## src/rtl/bram_toggle_sweep_ctrl_if.sv

```systemverilog
// Command, status and measurement-handshake bundle of the BRAM toggle-rate sweep sequencer.
// The sweep controller takes the slave side; the host or measurement logic takes the master side.
interface bram_toggle_sweep_ctrl_if;
  logic       start;
  logic       abort;
  logic [6:0] cfg_start_rate;
  logic [6:0] cfg_stop_rate;
  logic [6:0] cfg_step;
  logic       meas_ack;
  logic [6:0] toggle_rate;
  logic       chain_rst;
  logic       meas_req;
  logic [6:0] step_idx;
  logic       busy;
  logic       done;
  logic       cfg_err;
  logic       timeout_err;

  modport master (
    output start, abort, cfg_start_rate, cfg_stop_rate, cfg_step, meas_ack,
    input  toggle_rate, chain_rst, meas_req, step_idx, busy, done, cfg_err, timeout_err
  );

  modport slave (
    input  start, abort, cfg_start_rate, cfg_stop_rate, cfg_step, meas_ack,
    output toggle_rate, chain_rst, meas_req, step_idx, busy, done, cfg_err, timeout_err
  );
endinterface

```

## src/rtl/bram_toggle_sweep_ctrl.sv

```systemverilog
// Sweeps the daisy-chain TOGGLE_RATE from a start to a stop value, settling at each step
// and handshaking one power sample per step with the measurement logic.
module bram_toggle_sweep_ctrl #(
  parameter int unsigned RST_CYCLES    = 16,
  parameter int unsigned SETTLE_CYCLES = 1024,
  parameter int unsigned ACK_TIMEOUT   = 4096,
  parameter int unsigned CNT_W         = 20
) (
  input logic                 clk,
  input logic                 irst_n,
  bram_toggle_sweep_ctrl_if.slave bus
);

  localparam logic [2:0] S_IDLE      = 3'd0;
  localparam logic [2:0] S_RST_CHAIN = 3'd1;
  localparam logic [2:0] S_SETTLE    = 3'd2;
  localparam logic [2:0] S_MEASURE   = 3'd3;
  localparam logic [2:0] S_STEP      = 3'd4;
  localparam logic [2:0] S_DONE      = 3'd5;

  localparam logic [6:0]       RATE_MAX    = 7'd100;
  localparam logic [CNT_W-1:0] RST_LAST    = CNT_W'(RST_CYCLES - 32'd1);
  localparam logic [CNT_W-1:0] SETTLE_LAST = CNT_W'(SETTLE_CYCLES - 32'd1);
  localparam logic [CNT_W-1:0] ACK_LAST    = CNT_W'(ACK_TIMEOUT - 32'd1);

  function automatic logic cfg_valid(input logic [6:0] s, input logic [6:0] p, input logic [6:0] st);
    return (st != 7'd0) && (p <= RATE_MAX) && (s <= p);
  endfunction

  logic [2:0]       state_r;
  logic [CNT_W-1:0] cnt_r;
  logic [6:0]       rate_r;
  logic [6:0]       stop_r;
  logic [6:0]       step_r;
  logic [6:0]       idx_r;
  logic             chain_rst_r;
  logic             meas_req_r;
  logic             busy_r;
  logic             done_r;
  logic             cfg_err_r;
  logic             timeout_err_r;

  logic [7:0]       sum_s;
  logic [6:0]       next_rate_s;

  // Next rate is formed 8 bits wide so 90+40 cannot wrap before clipping to the stop rate.
  assign sum_s = {1'b0, rate_r} + {1'b0, step_r};

  // Clip the stepped rate at the stop rate so the stop rate is always measured.
  always_comb begin
    next_rate_s = stop_r;
    if (sum_s >= {1'b0, stop_r}) begin
      next_rate_s = stop_r;
    end else begin
      next_rate_s = sum_s[6:0];
    end
  end

  // Sweep sequencer: one shared counter serves reset hold, settle dwell and ack timeout.
  always_ff @(posedge clk or negedge irst_n) begin
    if (!irst_n) begin
      state_r       <= S_IDLE;
      cnt_r         <= '0;
      rate_r        <= 7'd0;
      stop_r        <= 7'd0;
      step_r        <= 7'd0;
      idx_r         <= 7'd0;
      chain_rst_r   <= 1'b1;
      meas_req_r    <= 1'b0;
      busy_r        <= 1'b0;
      done_r        <= 1'b0;
      cfg_err_r     <= 1'b0;
      timeout_err_r <= 1'b0;
    end else if (bus.abort && (state_r != S_IDLE)) begin
      state_r     <= S_IDLE;
      cnt_r       <= '0;
      rate_r      <= 7'd0;
      chain_rst_r <= 1'b1;
      meas_req_r  <= 1'b0;
      busy_r      <= 1'b0;
    end else begin
      case (state_r)
        S_IDLE, S_DONE: begin
          if (bus.start && !bus.abort) begin
            cfg_err_r     <= 1'b0;
            timeout_err_r <= 1'b0;
            stop_r        <= bus.cfg_stop_rate;
            step_r        <= bus.cfg_step;
            cnt_r         <= '0;
            if (cfg_valid(bus.cfg_start_rate, bus.cfg_stop_rate, bus.cfg_step)) begin
              state_r <= S_RST_CHAIN;
              busy_r  <= 1'b1;
              done_r  <= 1'b0;
              rate_r  <= bus.cfg_start_rate;
              idx_r   <= 7'd0;
            end else begin
              state_r   <= S_DONE;
              done_r    <= 1'b1;
              cfg_err_r <= 1'b1;
            end
          end
        end
        S_RST_CHAIN: begin
          if (cnt_r == RST_LAST) begin
            state_r     <= S_SETTLE;
            chain_rst_r <= 1'b0;
            cnt_r       <= '0;
          end else begin
            cnt_r <= cnt_r + 1'b1;
          end
        end
        S_SETTLE: begin
          if (cnt_r == SETTLE_LAST) begin
            state_r    <= S_MEASURE;
            meas_req_r <= 1'b1;
            cnt_r      <= '0;
          end else begin
            cnt_r <= cnt_r + 1'b1;
          end
        end
        S_MEASURE: begin
          if (bus.meas_ack) begin
            state_r    <= S_STEP;
            meas_req_r <= 1'b0;
            cnt_r      <= '0;
          end else if (cnt_r == ACK_LAST) begin
            state_r       <= S_STEP;
            meas_req_r    <= 1'b0;
            timeout_err_r <= 1'b1;
            cnt_r         <= '0;
          end else begin
            cnt_r <= cnt_r + 1'b1;
          end
        end
        S_STEP: begin
          cnt_r <= '0;
          if (rate_r == stop_r) begin
            state_r     <= S_DONE;
            done_r      <= 1'b1;
            busy_r      <= 1'b0;
            rate_r      <= 7'd0;
            chain_rst_r <= 1'b1;
          end else begin
            state_r <= S_SETTLE;
            rate_r  <= next_rate_s;
            idx_r   <= idx_r + 7'd1;
          end
        end
        default: begin
          state_r     <= S_IDLE;
          cnt_r       <= '0;
          rate_r      <= 7'd0;
          chain_rst_r <= 1'b1;
          meas_req_r  <= 1'b0;
          busy_r      <= 1'b0;
        end
      endcase
    end
  end

  assign bus.toggle_rate = rate_r;
  assign bus.chain_rst   = chain_rst_r;
  assign bus.meas_req    = meas_req_r;
  assign bus.step_idx    = idx_r;
  assign bus.busy        = busy_r;
  assign bus.done        = done_r;
  assign bus.cfg_err     = cfg_err_r;
  assign bus.timeout_err = timeout_err_r;

endmodule

```

## src/flat_wrapper.sv

```systemverilog
// flat-port wrapper written by rule: the top's interface ports become plain ports
module bram_toggle_sweep_ctrl_flat 
#(
  parameter int unsigned RST_CYCLES    = 16,
  parameter int unsigned SETTLE_CYCLES = 1024,
  parameter int unsigned ACK_TIMEOUT   = 4096,
  parameter int unsigned CNT_W         = 20
)
  (clk, irst_n, bus_start, bus_abort, bus_cfg_start_rate, bus_cfg_stop_rate, bus_cfg_step, bus_meas_ack, bus_toggle_rate, bus_chain_rst, bus_meas_req, bus_step_idx, bus_busy, bus_done, bus_cfg_err, bus_timeout_err);
  bram_toggle_sweep_ctrl_if bus_i ();
  input logic clk;
  input logic irst_n;
  input wire logic [$bits(bus_i.start)-1:0] bus_start;
  input wire logic [$bits(bus_i.abort)-1:0] bus_abort;
  input wire logic [$bits(bus_i.cfg_start_rate)-1:0] bus_cfg_start_rate;
  input wire logic [$bits(bus_i.cfg_stop_rate)-1:0] bus_cfg_stop_rate;
  input wire logic [$bits(bus_i.cfg_step)-1:0] bus_cfg_step;
  input wire logic [$bits(bus_i.meas_ack)-1:0] bus_meas_ack;
  output wire logic [$bits(bus_i.toggle_rate)-1:0] bus_toggle_rate;
  output wire logic [$bits(bus_i.chain_rst)-1:0] bus_chain_rst;
  output wire logic [$bits(bus_i.meas_req)-1:0] bus_meas_req;
  output wire logic [$bits(bus_i.step_idx)-1:0] bus_step_idx;
  output wire logic [$bits(bus_i.busy)-1:0] bus_busy;
  output wire logic [$bits(bus_i.done)-1:0] bus_done;
  output wire logic [$bits(bus_i.cfg_err)-1:0] bus_cfg_err;
  output wire logic [$bits(bus_i.timeout_err)-1:0] bus_timeout_err;
  assign bus_i.start = bus_start;
  assign bus_i.abort = bus_abort;
  assign bus_i.cfg_start_rate = bus_cfg_start_rate;
  assign bus_i.cfg_stop_rate = bus_cfg_stop_rate;
  assign bus_i.cfg_step = bus_cfg_step;
  assign bus_i.meas_ack = bus_meas_ack;
  assign bus_toggle_rate = bus_i.toggle_rate;
  assign bus_chain_rst = bus_i.chain_rst;
  assign bus_meas_req = bus_i.meas_req;
  assign bus_step_idx = bus_i.step_idx;
  assign bus_busy = bus_i.busy;
  assign bus_done = bus_i.done;
  assign bus_cfg_err = bus_i.cfg_err;
  assign bus_timeout_err = bus_i.timeout_err;
  bram_toggle_sweep_ctrl #(.RST_CYCLES(RST_CYCLES), .SETTLE_CYCLES(SETTLE_CYCLES), .ACK_TIMEOUT(ACK_TIMEOUT), .CNT_W(CNT_W)) u_core (.clk(clk), .irst_n(irst_n), .bus(bus_i));
endmodule
```

## config.mk

```make
export PLATFORM = asap7
export DESIGN_NAME = bram_toggle_sweep_ctrl_flat
export DESIGN_NICKNAME = d
export VERILOG_FILES = /design/src/rtl/bram_toggle_sweep_ctrl_if.sv /design/src/rtl/bram_toggle_sweep_ctrl.sv /design/src/flat_wrapper.sv
export SDC_FILE = /design/constraint.sdc
export NUM_CORES = 1
export LEC_CHECK = 0
export BUFFER_PORTS_ARGS = -buffer_cell BUFx4_ASAP7_75t_R
export CAP_MARGIN = 20
export CORE_MARGIN = 1
export CORE_UTILIZATION = 45
export CORNER = TC
export CTS_BUF_LIST = BUFx4_ASAP7_75t_R BUFx8_ASAP7_75t_R BUFx16f_ASAP7_75t_R
export DETAILED_ROUTE_END_ITERATION = 8
export PLACE_DENSITY = 0.62
export SETUP_SLACK_MARGIN = 2.0
export SLEW_MARGIN = 20
export SYNTH_ARGS = -nofsm -noshare
export SYNTH_HDL_FRONTEND = slang
export SYNTH_SLANG_ARGS = --single-unit
```

## constraint.sdc

```tcl
# times in ps, capacitances in fF
create_clock -name clk -period 550 [get_ports clk]
set_clock_uncertainty 5 [all_clocks]
set_input_delay 110 -clock clk [delete_from_list [all_inputs] [get_ports clk]]
set_output_delay 110 -clock clk [all_outputs]
set_load 10 [all_outputs]
```

# --- Yosys cells after proc, flatten, opt, wreduce, memory -nomap -nowiden ---
# Cells that the tools add are included.
classes:
  reduce_logical: 23
  add_sub_neg: 3
  order_cmp: 3
  bitwise_logic: 1
  mux: 47
  div_mod_pow: 0
  eq_ne: 24
  mul: 0
  shifts: 0
ops:
  columns: ["operator", "n"]
  rows:
  - ["2-to-1 mux 20 bit", 6]
  - ["one-hot mux 20 bit (4 select lines)", 1]
  - ["2-to-1 mux 7 bit", 8]
  - ["2-to-1 mux 3 bit", 8]
  - ["one-hot mux 7 bit (3 select lines)", 1]
  - ["adder 20 x 1 -> 20 bit (second input constant)", 1]
  - ["equality test 20 x 10 -> 1 bit (second input constant)", 1]
  - ["equality test 20 x 12 -> 1 bit (second input constant)", 1]
  - ["equality test 20 x 4 -> 1 bit (second input constant)", 1]
  - ["2-to-1 mux 1 bit", 16]
  - ["inequality test 3 x 1 -> 1 bit (second input constant)", 5]
  - ["one-hot mux 3 bit (5 select lines)", 1]
  - ["inequality test 2 x 1 -> 1 bit (second input constant)", 7]
  - ["one-hot mux 7 bit (2 select lines)", 1]
  - ["AND reduction 3 bit", 4]
  - ["AND reduction 4 bit", 3]
  - ["AND reduction 5 bit", 2]
  - ["one-hot mux 1 bit (3 select lines)", 3]
  - ["adder 7 x 7 -> 8 bit", 1]
  - [">= comparator 8 x 7 -> 1 bit", 1]
  - ["OR reduction 4 bit", 2]
  - ["adder 7 x 1 -> 7 bit (second input constant)", 1]
  - ["equality test 7 bit", 1]
  - ["<= comparator 7 bit", 1]
  - ["16 further kinds", 24]
word_totals:
  latchBits: 0
  n_memories: 0
  elab_cells: 113
  mem_bits_rw: 0
  reg_bits: 57
  output_inout_bits: 20
  input_bits: 26
  mem_bits_ro: 0

# --- Depth between registers and ports, before layout ---
# Gate-level depths: netlist (run 1).
logic_depth:
  ltp_word: 7
  depth_mapped: 13
  depth_no_buf: 11

# --- Worst setup path before layout (run 1) ---
# No wires, ideal clock.
synth_timing:
  kind: "reg-to-reg"
  from: "register u_core.rate_r[1] (netlist: u_core.bus.toggle_rate[1])"
  to: "register u_core.rate_r[1] (netlist: u_core.bus.toggle_rate[1])"
  path_slack_ps: 28.4
  path_buffers: 1
  path_stages_with_launch: 13
  setup_ps: 8.4
  synth_period_minus_slack_ps: 521.6
  t_required_ps: 536.6
  arrival_ps: 508.3
  cell_sequence: "DFFASRHQNx1 -> INVx1 -> FAx1 -> MAJx2 -> MAJx2 -> XOR2x2 -> OA221x2 -> OR4x1 -> MAJx2 -> MAJx2 -> BUFx6f -> OR3x1 -> AO21x2"
synth_between:
  elab_chain_len: 6
  word_cells_on_any_way: 7
  cone_classes: "1 x add/sub; 1 x order compare; 1 x eq/ne; 4 x mux"
synth_lines:
  columns: ["element", "line_no", "text"]
  rows:
  - ["from (decl)", "bram_toggle_sweep_ctrl.sv:32", "logic [6:0] rate_r;"]
  - ["from (signal assigned)", "bram_toggle_sweep_ctrl.sv:94", "rate_r <= bus.cfg_start_rate;"]
  - ["from (signal assigned)", "bram_toggle_sweep_ctrl.sv:145", "rate_r <= next_rate_s;"]
  - ["adder 7 x 7 -> 8 bit", "bram_toggle_sweep_ctrl.sv:47", "assign sum_s = {1'b0, rate_r} + {1'b0, step_r};"]
  - [">= comparator 8 x 7 -> 1 bit", "bram_toggle_sweep_ctrl.sv:52", "if (sum_s >= {1'b0, stop_r}) begin"]
  - ["2-to-1 mux 7 bit", "bram_toggle_sweep_ctrl.sv:52", null]
  - ["2-to-1 mux 7 bit (*)", "bram_toggle_sweep_ctrl.sv:137", "if (rate_r == stop_r) begin"]
  - ["one-hot mux 7 bit (3 select lines) (*)", "bram_toggle_sweep_ctrl.sv:82", "case (state_r)"]
  - ["2-to-1 mux 7 bit (*)", "bram_toggle_sweep_ctrl.sv:74", "end else if (bus.abort && (state_r != S_IDLE)) begin"]
# Every way passes the cells marked *; elsewhere a longest branch is shown, timed or not.
# A chain may end at the register's enable or synchronous reset.

# --- Worst setup path after layout (run 1) ---
layout_timing:
  from: "register u_core.step_r[1]"
  to: "register u_core.rate_r[1] (netlist: u_core.bus.toggle_rate[1])"
layout_between:
  elab_chain_len: 6
layout_lines:
  columns: ["element", "line_no", "text"]
  rows:
  - ["from (decl)", "bram_toggle_sweep_ctrl.sv:34", "logic [6:0] step_r;"]
  - ["from (signal assigned)", "bram_toggle_sweep_ctrl.sv:88", "step_r <= bus.cfg_step;"]
  - ["adder 7 x 7 -> 8 bit (*)", "bram_toggle_sweep_ctrl.sv:47", null]
  - [">= comparator 8 x 7 -> 1 bit", "bram_toggle_sweep_ctrl.sv:52", null]
  - ["2-to-1 mux 7 bit (*)", "bram_toggle_sweep_ctrl.sv:52", null]
  - ["2-to-1 mux 7 bit (*)", "bram_toggle_sweep_ctrl.sv:137", null]
  - ["one-hot mux 7 bit (3 select lines) (*)", "bram_toggle_sweep_ctrl.sv:82", null]
  - ["2-to-1 mux 7 bit (*)", "bram_toggle_sweep_ctrl.sv:74", null]
# Marks and branches as above.

==> results of run 1 <==
==> layout make-up <==
| class | instances | area, um^2 |
|---|---|---|
| multi-input combinational | 309 | 32.5 |
| sequential | 57 | 21.6 |
| timing repair buffer | 51 | 5.23 |
| tie | 57 | 2.49 |
| clock buffer | 11 | 1.20 |
| tap | 84 | 2.45 |
| fill | 722 | 61.6 |
| inverter | 43 | 1.90 |
| clock inverter | 4 | 0.233 |
==> metal layers <==
layer  part of all wire [%]  vias up  wire, um  global-route usage, %
M3                       50      213       572                   16.2
M7                        0        -         0                      0
M2                       39     2329       454                   18.4
M1                        -     1618         -                      -
M4                      7.6       48        88                   2.44
M6                        0        0         0                      0
M5                      3.4        0        39                   2.78
==> per-stage QoR <==
stage	std cells	cell area (um^2)	setup WS (ps)
final	616	67.6	62.3
after global routing	616	67.6	52.2
after CTS	616	67.6	63.2
after detailed placement	601	66.2	51.3
after global placement	599	65.9	54.3
after floorplan	494	61.2	28.4
==> worst paths after layout <==
path / start / to / depth (start not counted)
worst max-delay path: u_core.step_r[1]$_DFFE_PN0P_ / u_core.bus.toggle_rate[1]$_DFFE_PN0P_ / 11
worst min-delay path: irst_n / u_core.bus.step_idx[5]$_DFFE_PN0P_ / 1
worst max register to register: u_core.step_r[1]$_DFFE_PN0P_ / u_core.bus.toggle_rate[1]$_DFFE_PN0P_ / 11
worst min register to register: u_core.bus.cfg_err$_DFFE_PN0P_ / u_core.bus.cfg_err$_DFFE_PN0P_ / 1
max in group asynchronous: irst_n / u_core.bus.chain_rst$_DFFE_PN1P_ / 1
min in group clk: u_core.bus.cfg_err$_DFFE_PN0P_ / u_core.bus.cfg_err$_DFFE_PN0P_ / 1
==> cell usage after synthesis (all sizes together) (4+ instances only) <==
cell	count
OA211	4
NOR2	16
XNOR2	9
OR4	14
MAJ	9
OA21	30
AO21	30
AND4	5
INV	43
XOR2	16
DFFASRHQN	57
AND2	18
AOI21	13
AND3	23
OR2	13
OR3	26
OAI21	18
NAND2	41
BUF	28
OR5	4
==> sequential cells by signal, indices dropped and copies added (netlist names) <==
register                count
u_core.bus.busy             1
u_core.cnt_r               20
u_core.bus.chain_rst        1
u_core.step_r               7
u_core.stop_r               7
u_core.bus.meas_req         1
u_core.bus.timeout_err      1
u_core.bus.cfg_err          1
u_core.bus.step_idx         7
u_core.state_r              3
u_core.bus.done             1
u_core.bus.toggle_rate      7
==> where the power goes <==
group / switching, W / internal [W] / leakage, nW / total (W)
Sequential: 0.0000646 / 0.000149 / 9.33 / 0.000214
Clock: 0.0000436 / 0.0000402 / 1.64 / 0.0000839
Combinational: 0.000315 / 0.000284 / 37.6 / 0.000599
Total: 0.000423 / 0.000474 / 48.6 / 0.000897
==> kinds of logic after synthesis <==
family | count (synthesis) | synth area share, %
AND/OR/NAND/NOR | 164 | 25.4
AO/OA/AOI/OAI | 110 | 20.7
buffers and inverters | 71 | 7.80
flip-flops | 57 | 36.8
XOR/XNOR | 25 | 6.88
adder cells (fa/ha/maj) | 10 | 2.36
other | 1 | 0.0745
==> worst reg2reg max path: cells and delay by family, from the launching register on <==
kind | cells | stage delay (ps)
compound gates | 2 | 63
xor+xnor | 1 | 33
fa+ha+maj | 5 | 189
buf+inv | 1 | 27
flops | 1 | 81
simple gates | 2 | 84
==> out/results.txt, run 1 <==
The ratio of routed vias to standard cells came out at 6.83. In the final timing run, aggregate negative setup slack is 0 ps. The arrival time reported for the critical path endpoint was 539 ps. The most used flip-flop cell after synthesis is DFFASRHQNx1.

Among cell families on the critical path, the largest total delay comes from adder cells. The flow ran to the end, and the final reports show no timing, DRC or antenna violations. Post-cts repair resize count: 0.

For this block, the routed nets add up to 1160 um of wire. The top achievable clock speed was 2.05 GHz. The worst setup path is captured at a flop.

The stage delay of the slowest cell on the critical path works out to 81 ps. The logs give 0 for the total count of max-transition violations in the final report and 0 for the final global-route overflow total. The number of buffers added to fix hold violations after cts is 0, and the H-tree depth reported by CTS is 3.

The height of the die was 13.4 um; the total inserted antenna cells was 0. Subtracting the final worst setup slack from the clock period gives 488 ps. The remaining design rule violation count came out at 0. The horizontal die dimension is 13.4 um. The tool flagged a number of max-cap violations equal to 0. Global routing consumed, over all layers together, 8.12% of the routing resources. The worst endpoint required time is 601 ps. The tools report the critical path launch point type as a flop. The first global-routing pass estimated 1860 um of wire. TritonCTS built the clock tree. The layout overhead on the synthesized area is 15.1%. Dividing the detail-routed wire length by the instance count gives 1.88 um.

After the last flow step, the layout net total stands at 555. In the synthesized netlist the async set-or-reset flop fraction comes to 100%. The tree is rooted in a BUFx4.

The via count of the first global-routing pass came out at 3884. The run gives 0 as the total setup violations reported at the end of the flow. The count of standard-cell rows came out at 42.

Traced cell by cell, the critical path runs through INVx1 > FAx1 > MAJx2 > MAJx2 > XOR2x2 > OA221x2 > OR4x1 > MAJx2 > MAJx2 > OR3x1 > AO21x2. Once the floorplan was initialized, standard cells occupied 45.5% of the core. Half-perimeter wire length after detailed placement: 867 um. The first detailed-routing pass ran for 4 iterations. The design draws 0.000897 W. The critical-path maximum fanout is 11. The mapped cell area was 58.7 um^2.

The slew at the pin closest to its max-slew limit came out at 185 ps. In this run the worst hold path is classified as in -> async. The cell type with the highest aggregate area in the netlist is DFFASRHQNx1. The clock passes through at most 2 buffers. The floorplan step defined a core boundary enclosing 129 um^2. The critical path buffer and inverter count came out at 1.

The worst hold margin was 54.3 ps; the post-route fraction of the period consumed by the critical path was 88.7%. Of the cells placed in the final design, the portion with a size suffix greater than 1 is 32.3%. Post-CTS timing repair inserted 0 buffers for setup. The clock net in this run drives a total of 57 sinks. The share of synthesized area occupied by flip-flops and latches came out at 36.8%. The leakage power total was 48.6 nW; the headroom to the max-slew limit was 42.2%.

The logs give 1 for the number of synthesis warnings and 40 for the distinct cell type count of the synthesized netlist. TritonCTS created 9 clock buffers. The power per unit of standard cell area was 13300 nW/um^2.

Yosys attributes the largest share of cell area to DFFASRHQNx1 (37%), NAND2x1 (6.1%), OA21x2 (5.2%), XOR2x2 (4.4%), AO21x1 (4.3%). Dividing the synthesized area by the synthesized cell count gives 0.134 um^2. For this design, the slowest cell found on the critical path is DFFASRHQNx1.

Maximum vdd ir drop: 3.12 mV. The number of hold-slack violations in the final timing report is 0. Cells fill 52.3% of the core in the end. Entering global routing, the biggest net connects 58 pins. The library cells used most frequently in the layout, excluding fill and tap cells, are DFFASRHQNx1 (57), TIEHIx1 (57), BUFx4 (55). Clock-pin slew was measured on the worst setup and hold paths at 19 ps.

The share of Yosys cell area claimed by the top area cell type is 36.8%, and the reg2reg setup slack is 62 ps. Setup repair after global routing left no endpoint under its margin. Synthesis produced a netlist whose cell count is 438.

The run gives 46 as the number of I/O pins. In this run, the number of DRC markers left after iteration 0 of detailed routing was 94. The area enclosed by the die boundary was 180 um^2. The count of state elements after synthesis is 57. The cell with the most instances on the worst path is MAJx2.

The detail route stage leaves a number of antenna-violating nets equal to 0. The logs give 62 ps for the clock insertion delay at the later pin of the skew report and 0.537 for the final weighted congestion in routability-driven placement. The setup path with the least slack is of type reg -> reg. Port buffering added 45 buffers. The routed layout has 4208 vias.
No activity file was read; power rests on OpenSTA's default activity.
==> inputs of run 2 (changes only) <==
==> constraint.sdc (replaced) <==
# times in ps, capacitances in fF
create_clock -name clk -period 500 [get_ports clk]
set_clock_uncertainty 5 [all_clocks]
set_input_delay 100 -clock clk [delete_from_list [all_inputs] [get_ports clk]]
set_output_delay 100 -clock clk [all_outputs]
set_load 10 [all_outputs]
==> run 2 against run 1 <==
Critical path depth unchanged. Core utilization up 0.23 points. Power up 11%. Largest cell class unchanged. Highest routed layer unchanged. Sequential share of layout area down 0.14 points. Flip-flop and latch count unchanged. Worst setup slack worse by 18 ps. Combinational power up 12%. Cell count up 0.65%. Via count up 0.76%. Cell area up 0.43%.
==> out/results.txt, run 2 (synthesized netlist as in run 1, its figures left out) <==
The flow ran to the end, and the final reports show no timing, DRC or antenna violations. The most critical setup path has its startpoint at u_core.bus.toggle_rate[0]$_DFFE_PN0P_. The horizontal die dimension is 13.4 um.

The logs give 0 ps for the setup TNS and 551 um for the detailed-routed wire length on M3. The depth of the worst register-to-register path works out to 11. Compared with the post-synthesis result, the final layout area differs by 15.6%. Headroom to the max-slew limit came out at 50.7%. Routability-driven placement finished with a final weighted congestion of 0.550. The number of nets in the layout is 559, and the maximum vdd ir drop is 4.17 mV.

0 antenna diodes ended up in the layout. The register with the most flip-flops in the layout has 20 of them. The completed layout was analyzed and its total power is 0.000995 W.

The number of gates resized after CTS was 0. Setup repair after global routing left no endpoint under its margin. The critical-path maximum fanout works out to 11. The die is 13.4 um tall. Summed over all layers, the global routing overflow is 0.

Remaining design rule violation count: 0. Once the floorplan was initialized, standard cells occupied 45.5% of the core. After clock tree synthesis, the flow added hold-fix buffers numbering 0. The routed design could run at a clock period as short as 456 ps. At the later pin of the worst-skew pair, clock insertion delay measures 63 ps. The first global-routing pass estimated 1850 um of wire. The logs give 0 for the max-capacitance violation count and 58 for the largest net degree at the start of global routing. The total setup violations reported at the end of the flow was 0; the top achievable clock speed was 2.19 GHz. The logs give 4240 for the detailed-route via count and 8.12% for the overall fraction of global-route tracks in use. STA classifies the critical path endpoint as a flop. STA classifies the critical path startpoint as a flop. The first detailed-routing pass took 4 iterations. Post-detailed-route count of antenna-violating nets: 0. Dividing total power by cell area gives a power density of 14700 nW/um^2.

In the layout the commonest cells are DFFASRHQNx1 (57), TIEHIx1 (57), BUFx4 (54). In this run the critical register-to-register path is captured at u_core.bus.toggle_rate[1]$_DFFE_PN0P_. The logs give 9 for the number of clock buffers inserted by TritonCTS and 867 um for the half-perimeter wire length after detailed placement. The number of buffer cells added on primary ports was 45.

In this run the standard cell core region covers 129 um^2. At the worst endpoint, the required time is 554 ps. Once layout is complete, the cells apart from fillers number 620. Clock tree synthesis selected as its root buffer the cell BUFx4. TritonCTS built the clock tree.

Counting tap cells, the placed design contains a total of 605 instances. Total count of max-transition violations in the final report: 0. The average wire length per cell after detail routing was 1.84 um. After detailed routing, the number of vias per cell comes to 6.84. Worst hold path class: in -> async.

Number of hold-slack violations in the final timing report: 0. The via count of the first global-routing pass is 3877, and the number of I/O pins is 46. The clock drives 57 sinks. Summed over all cells, the static leakage comes to 48.7 nW. The H-tree was split into 3 levels. The routed length on M4 came out at 80 um.

The run gives 0 as the number of buffers inserted to repair setup after CTS. Type of the worst setup path: reg -> reg. The core occupancy in the finished layout was 52.6%; the area enclosed by the die boundary was 180 um^2. Summed over all layers, the routed wires come to 1140 um. The post-route fraction of the period consumed by the critical path was 91.1%; the share of cells above drive strength 1 was 33.0%.

The detailed router put a total of 464 um of wire on M2. The slew at the pin closest to its max-slew limit is 158 ps, and the reg2reg setup slack is 44 ps. Data on the critical path arrives at its endpoint at 510 ps. In this run the deepest clock path goes through 2 buffers.

After clock tree synthesis, the clock-pin slew on the worst setup and hold paths is 21 ps. The worst register-to-register path begins at u_core.bus.toggle_rate[0]$_DFFE_PN0P_. The detailed router finished its first iteration with 49 violations.

After floorplanning, the core was divided into 42 placement rows. More flip-flops sit in one register than any other, and that register is u_core.cnt_r.
run 2: cell count changes in the layout (fill, tap and decap cells not counted), sizes merged:
cell | previous run | this run
BUF | 62 | 65
INV | 47 | 48
run 2: final cells by class:
class | count | area [um^2]
Fill cell | 728 | 61.3
Clock buffer | 10 | 1.09
Timing Repair Buffer | 55 | 5.47
Tie cell | 57 | 2.49
Inverter | 43 | 1.91
Tap cell | 84 | 2.45
Sequential cell | 57 | 21.6
Clock inverter | 5 | 0.379
Multi-Input combinational cell | 309 | 32.5
run 2: worst max path at each step:
stage / end / cells after the start
after floorplan: u_core.bus.toggle_rate[1]$_DFFE_PN0P_ / 12
final: u_core.bus.toggle_rate[1]$_DFFE_PN0P_ / 11
after detailed placement: u_core.cnt_r[19]$_DFFE_PN0P_ / 10
after global placement: u_core.cnt_r[19]$_DFFE_PN0P_ / 10
after CTS: u_core.bus.toggle_rate[1]$_DFFE_PN0P_ / 11
after global routing: u_core.bus.toggle_rate[1]$_DFFE_PN0P_ / 11
run 2: routing by layer:
layer	GRT usage (%)	part of all wire (%)	vias to the layer above
M1	-	-	1626
M2	18.8	41	2371
M3	15.6	48	198
M4	2.13	7.0	45
M5	3.39	4.0	0
M6	0	0	0
M7	0	0	-
run 2: stage by stage:
step                hold WS, ps  instance area (um^2)  worst slack, ps
floorplan                  51.4                  61.2             7.71
global placement           53.6                  66.4             39.2
detailed placement         55.6                  66.4             38.4
CTS                        56.0                  67.9             46.3
global route               52.2                  67.9             35.1
finish                     47.5                  67.9             44.4
run 2: worst max-delay path: stages, from the launching register on:
cell	delay, ps
DFFASRHQNx1	63
NOR2x1	19
FAx1	40
XNOR2x1	31
XNOR2x2	42
OA222x2	33
OA221x2	32
OR4x1	45
MAJx2	35
MAJx2	46
OR3x1	35
AO21x2	24
run 2: power breakdown:
part	total, W	switching, W	internal [W]
Clock	0.0000947	0.0000519	0.0000428
Sequential	0.000228	0.0000641	0.000164
Combinational	0.000672	0.000353	0.000319
Total	0.000995	0.000469	0.000526
==> inputs of run 3 (changes only) <==
--- a/config.mk
+++ b/config.mk
@@ -10,10 +10,10 @@
 export CORE_MARGIN = 1
 export CORE_UTILIZATION = 45
 export CORNER = TC
-export CTS_BUF_LIST = BUFx4_ASAP7_75t_R BUFx8_ASAP7_75t_R BUFx16f_ASAP7_75t_R
 export DETAILED_ROUTE_END_ITERATION = 8
 export PLACE_DENSITY = 0.62
 export SETUP_SLACK_MARGIN = 2.0
+export SKIP_LAST_GASP = 1
 export SLEW_MARGIN = 20
 export SYNTH_ARGS = -nofsm -noshare
 export SYNTH_HDL_FRONTEND = slang
==> run 3 against run 2 <==
Global-route usage is essentially flat. Highest routed layer unchanged. Flip-flop and latch count stayed put. Non-clock buffer count unchanged. Die area did not move. Core utilization is 0.23 points higher. Clock power is 16% higher. Critical endpoint unchanged.
==> out/results.txt, run 3 (synthesized netlist as in run 1, its figures left out) <==
Buffers added to address setup during post-CTS repair amount to 0. Setup repair after global routing left no endpoint under its margin. Global routing finished with a remaining overflow of 0. IR analysis of the VDD net gives a maximum drop of 4.17 mV. The critical path is of the reg -> reg type. The logs give 559 for the number of nets in the layout and 4 for the length of the first detailed-routing pass in iterations. The later pin in the worst-skew pair is clocked with a latency of 63 ps. The post-route fraction of the period consumed by the critical path works out to 91.1%. The tools report the critical path launch point type as a flop. The tools report the arrival time reported for the critical path endpoint as 509 ps. Across every metal layer, demand over resource in global routing totals 8.11%. The worst hold path class is in -> async. The clock network accounts for 10.9% of the total power. The layout overhead on the synthesized area is 16.1%, and the area enclosed by the die boundary is 180 um^2. The last element of the critical path was u_core.bus.toggle_rate[1]$_DFFE_PN0P_.

In the post-route analysis, the smallest setup slack over all paths is 44.7 ps. After clock tree synthesis, the clock-pin slew on the worst setup and hold paths is 21 ps. In this run, the combinational gates consume 66.5% of the power. In this run the critical register-to-register path is launched from u_core.bus.toggle_rate[0]$_DFFE_PN0P_.

The longest clock path from root to sink contains 2 buffers. The critical path crosses 11 cells after its start point. The routed design could run at a clock period as short as 455 ps. The number of buffer cells added on primary ports is 45. In this run the worst setup path begins at u_core.bus.toggle_rate[0]$_DFFE_PN0P_. Of the total power, registers draw 22.5%. The signal on the critical path passes through NOR2x1 > FAx1 > XNOR2x1 > XNOR2x2 > OA222x2 > OA221x2 > OR4x1 > MAJx2 > MAJx2 > OR3x1 > AO21x2. The total area inside the core boundary comes to 129 um^2.

After legalization and detailed placement, the total HPWL measured 867 um. The switching fraction of total power is 46.4%, and the ratio of routed vias to standard cells is 6.79. The global-route wire length before repair is 1850 um. The run gives 0 as the number of hold-slack violations in the final timing report. The routed length on M4 is 81 um. Post-detailed-route count of antenna-violating nets: 0. Setup violations remaining at the end of the flow were counted as 0.

The H-tree depth reported by CTS was 3; the placement-stage cell area was 66.4 um^2. Switching power total: 0.000469 W. Cell internal power was estimated by the tool at 0.000541 W.

The tools report the worst setup slack after placement as 38.4 ps. The run gives 51.4% as the headroom to the max-slew limit. TritonCTS built the clock tree.

After detailed routing, the wire length on M2 is 468 um. The run finished with clean final reports. For the largest net degree at the start of global routing, the log shows 58.

The worst endpoint required time is 554 ps. The setup TNS is 0 ps. In the layout the commonest cells are DFFASRHQNx1 (57), TIEHIx1 (57), BUFx4 (54). The power per unit of standard cell area is 14800 nW/um^2. The detailed-route via count is 4211, and the max-capacitance violation count is 0. The post-cts repair resize count is 0. Counting the buffers created by CTS gives 9. The remaining design rule violation count is 0. Summed over all nets, wire length on M3 after detailed routing comes to 547 um. The via count of the first global-routing pass was 3876; the depth of the worst register-to-register path was 11. The horizontal die dimension was 13.4 um. Static timing analysis puts the maximum clock frequency at 2.20 GHz. The count of standard-cell rows was 42.

With fillers left out, the area of the finished cells amounts to 68.2 um^2. Ranked by flip-flop count, first place goes to u_core.cnt_r. The tools report the number of I/O pins as 46.

Critical path's top delay family: adder cells. STA classifies the critical path endpoint as a flop. Terminus of the critical flop-to-flop path: u_core.bus.toggle_rate[1]$_DFFE_PN0P_. Leakage power total: 49.3 nW.

The number of buffers added to fix hold violations after cts was 0. The stage delay of the slowest cell on the critical path is 63 ps, and the average wire length per cell after detail routing is 1.84 um. Worst-path cell with the longest stage delay: DFFASRHQNx1. In this design, the critical path's most frequently occurring cell is MAJx2. The register with the most flip-flops in the layout has 20 of them. The total count of max-transition violations in the final report is 0.

The height of the die works out to 13.4 um. For this design, the sink count on the clock tree is 57. Together, buffers and inverters on the worst path number 0. The violation count after the first detailed-routing iteration was 63; the slew at the pin closest to its max-slew limit was 156 ps.

In this run the worst path has a maximum fanout of 11. The master cell of the clock root buffer was BUFx4. Cells fill 52.8% of the core in the end.

The share of cells above drive strength 1 came out at 33.0%. The initial standard-cell utilization of the core was 45.5%; the reg2reg setup slack was 45 ps. The final weighted congestion in routability-driven placement is 0.550. 0 antenna diodes ended up in the layout. The run gives 1140 um as the overall routed net length.
## run 3: how the worst min path moves through the flow
stage | from | to | slack (ps) | cells after the start
finish | irst_n | u_core.bus.step_idx[5]$_DFFE_PN0P_ | 48 | 1
global route | irst_n | u_core.bus.step_idx[5]$_DFFE_PN0P_ | 53 | 1
CTS | u_core.bus.cfg_err$_DFFE_PN0P_ | u_core.bus.cfg_err$_DFFE_PN0P_ | 56 | 1
detailed placement | u_core.bus.cfg_err$_DFFE_PN0P_ | u_core.bus.cfg_err$_DFFE_PN0P_ | 56 | 1
global placement | u_core.bus.cfg_err$_DFFE_PN0P_ | u_core.bus.cfg_err$_DFFE_PN0P_ | 54 | 1
floorplan | u_core.bus.cfg_err$_DFFE_PN0P_ | u_core.bus.cfg_err$_DFFE_PN0P_ | 51 | 1
## run 3: routing by layer
| layer | share of wire, % | track usage, % |
|---|---|---|
| M2 | 41 | 18.9 |
| M3 | 48 | 15.6 |
| M4 | 7.1 | 2.60 |
| M5 | 3.6 | 2.76 |
| M6 | 0 | 0 |
| M7 | 0 | 0 |
## run 3: area by class of cell
class	instances	area [um^2]
flip-flops and latches	57	21.6
inverters	43	1.91
multi-input cells	309	32.5
repair buffers	55	5.47
clock inverters	3	0.262
tie cells	57	2.49
fillers	723	61.0
clock buffers	12	1.50
well taps	84	2.45
## run 3: power groups by stage
stage,clock network [W],logic [W],registers (W)
detailed placement,0,0.000671,0.000231
global route,0.000118,0.000701,0.000232
CTS,0.000112,0.000673,0.000228
finish,0.000110,0.000672,0.000228
floorplan,0,0.000652,0.000198
global placement,0,0.000668,0.000230
## run 3: per-stage QoR
step | cells | power, W | hold WS [ps]
floorplan | 494 | 0.000850 | 51.4
global placement | 605 | 0.000899 | 53.6
detailed placement | 605 | 0.000902 | 55.6
CTS | 620 | 0.00101 | 56.0
global route | 620 | 0.00105 | 52.5
finish | 620 | 0.00101 | 47.9
## run 3: worst register-to-register path, stage delays in order, from the launching register on
cell and delay (ps):
DFFASRHQNx1 63, NOR2x1 20, FAx1 40, XNOR2x1 32, XNOR2x2 42, OA222x2 33, OA221x2 32, OR4x1 45
MAJx2 35, MAJx2 46, OR3x1 36, AO21x2 25
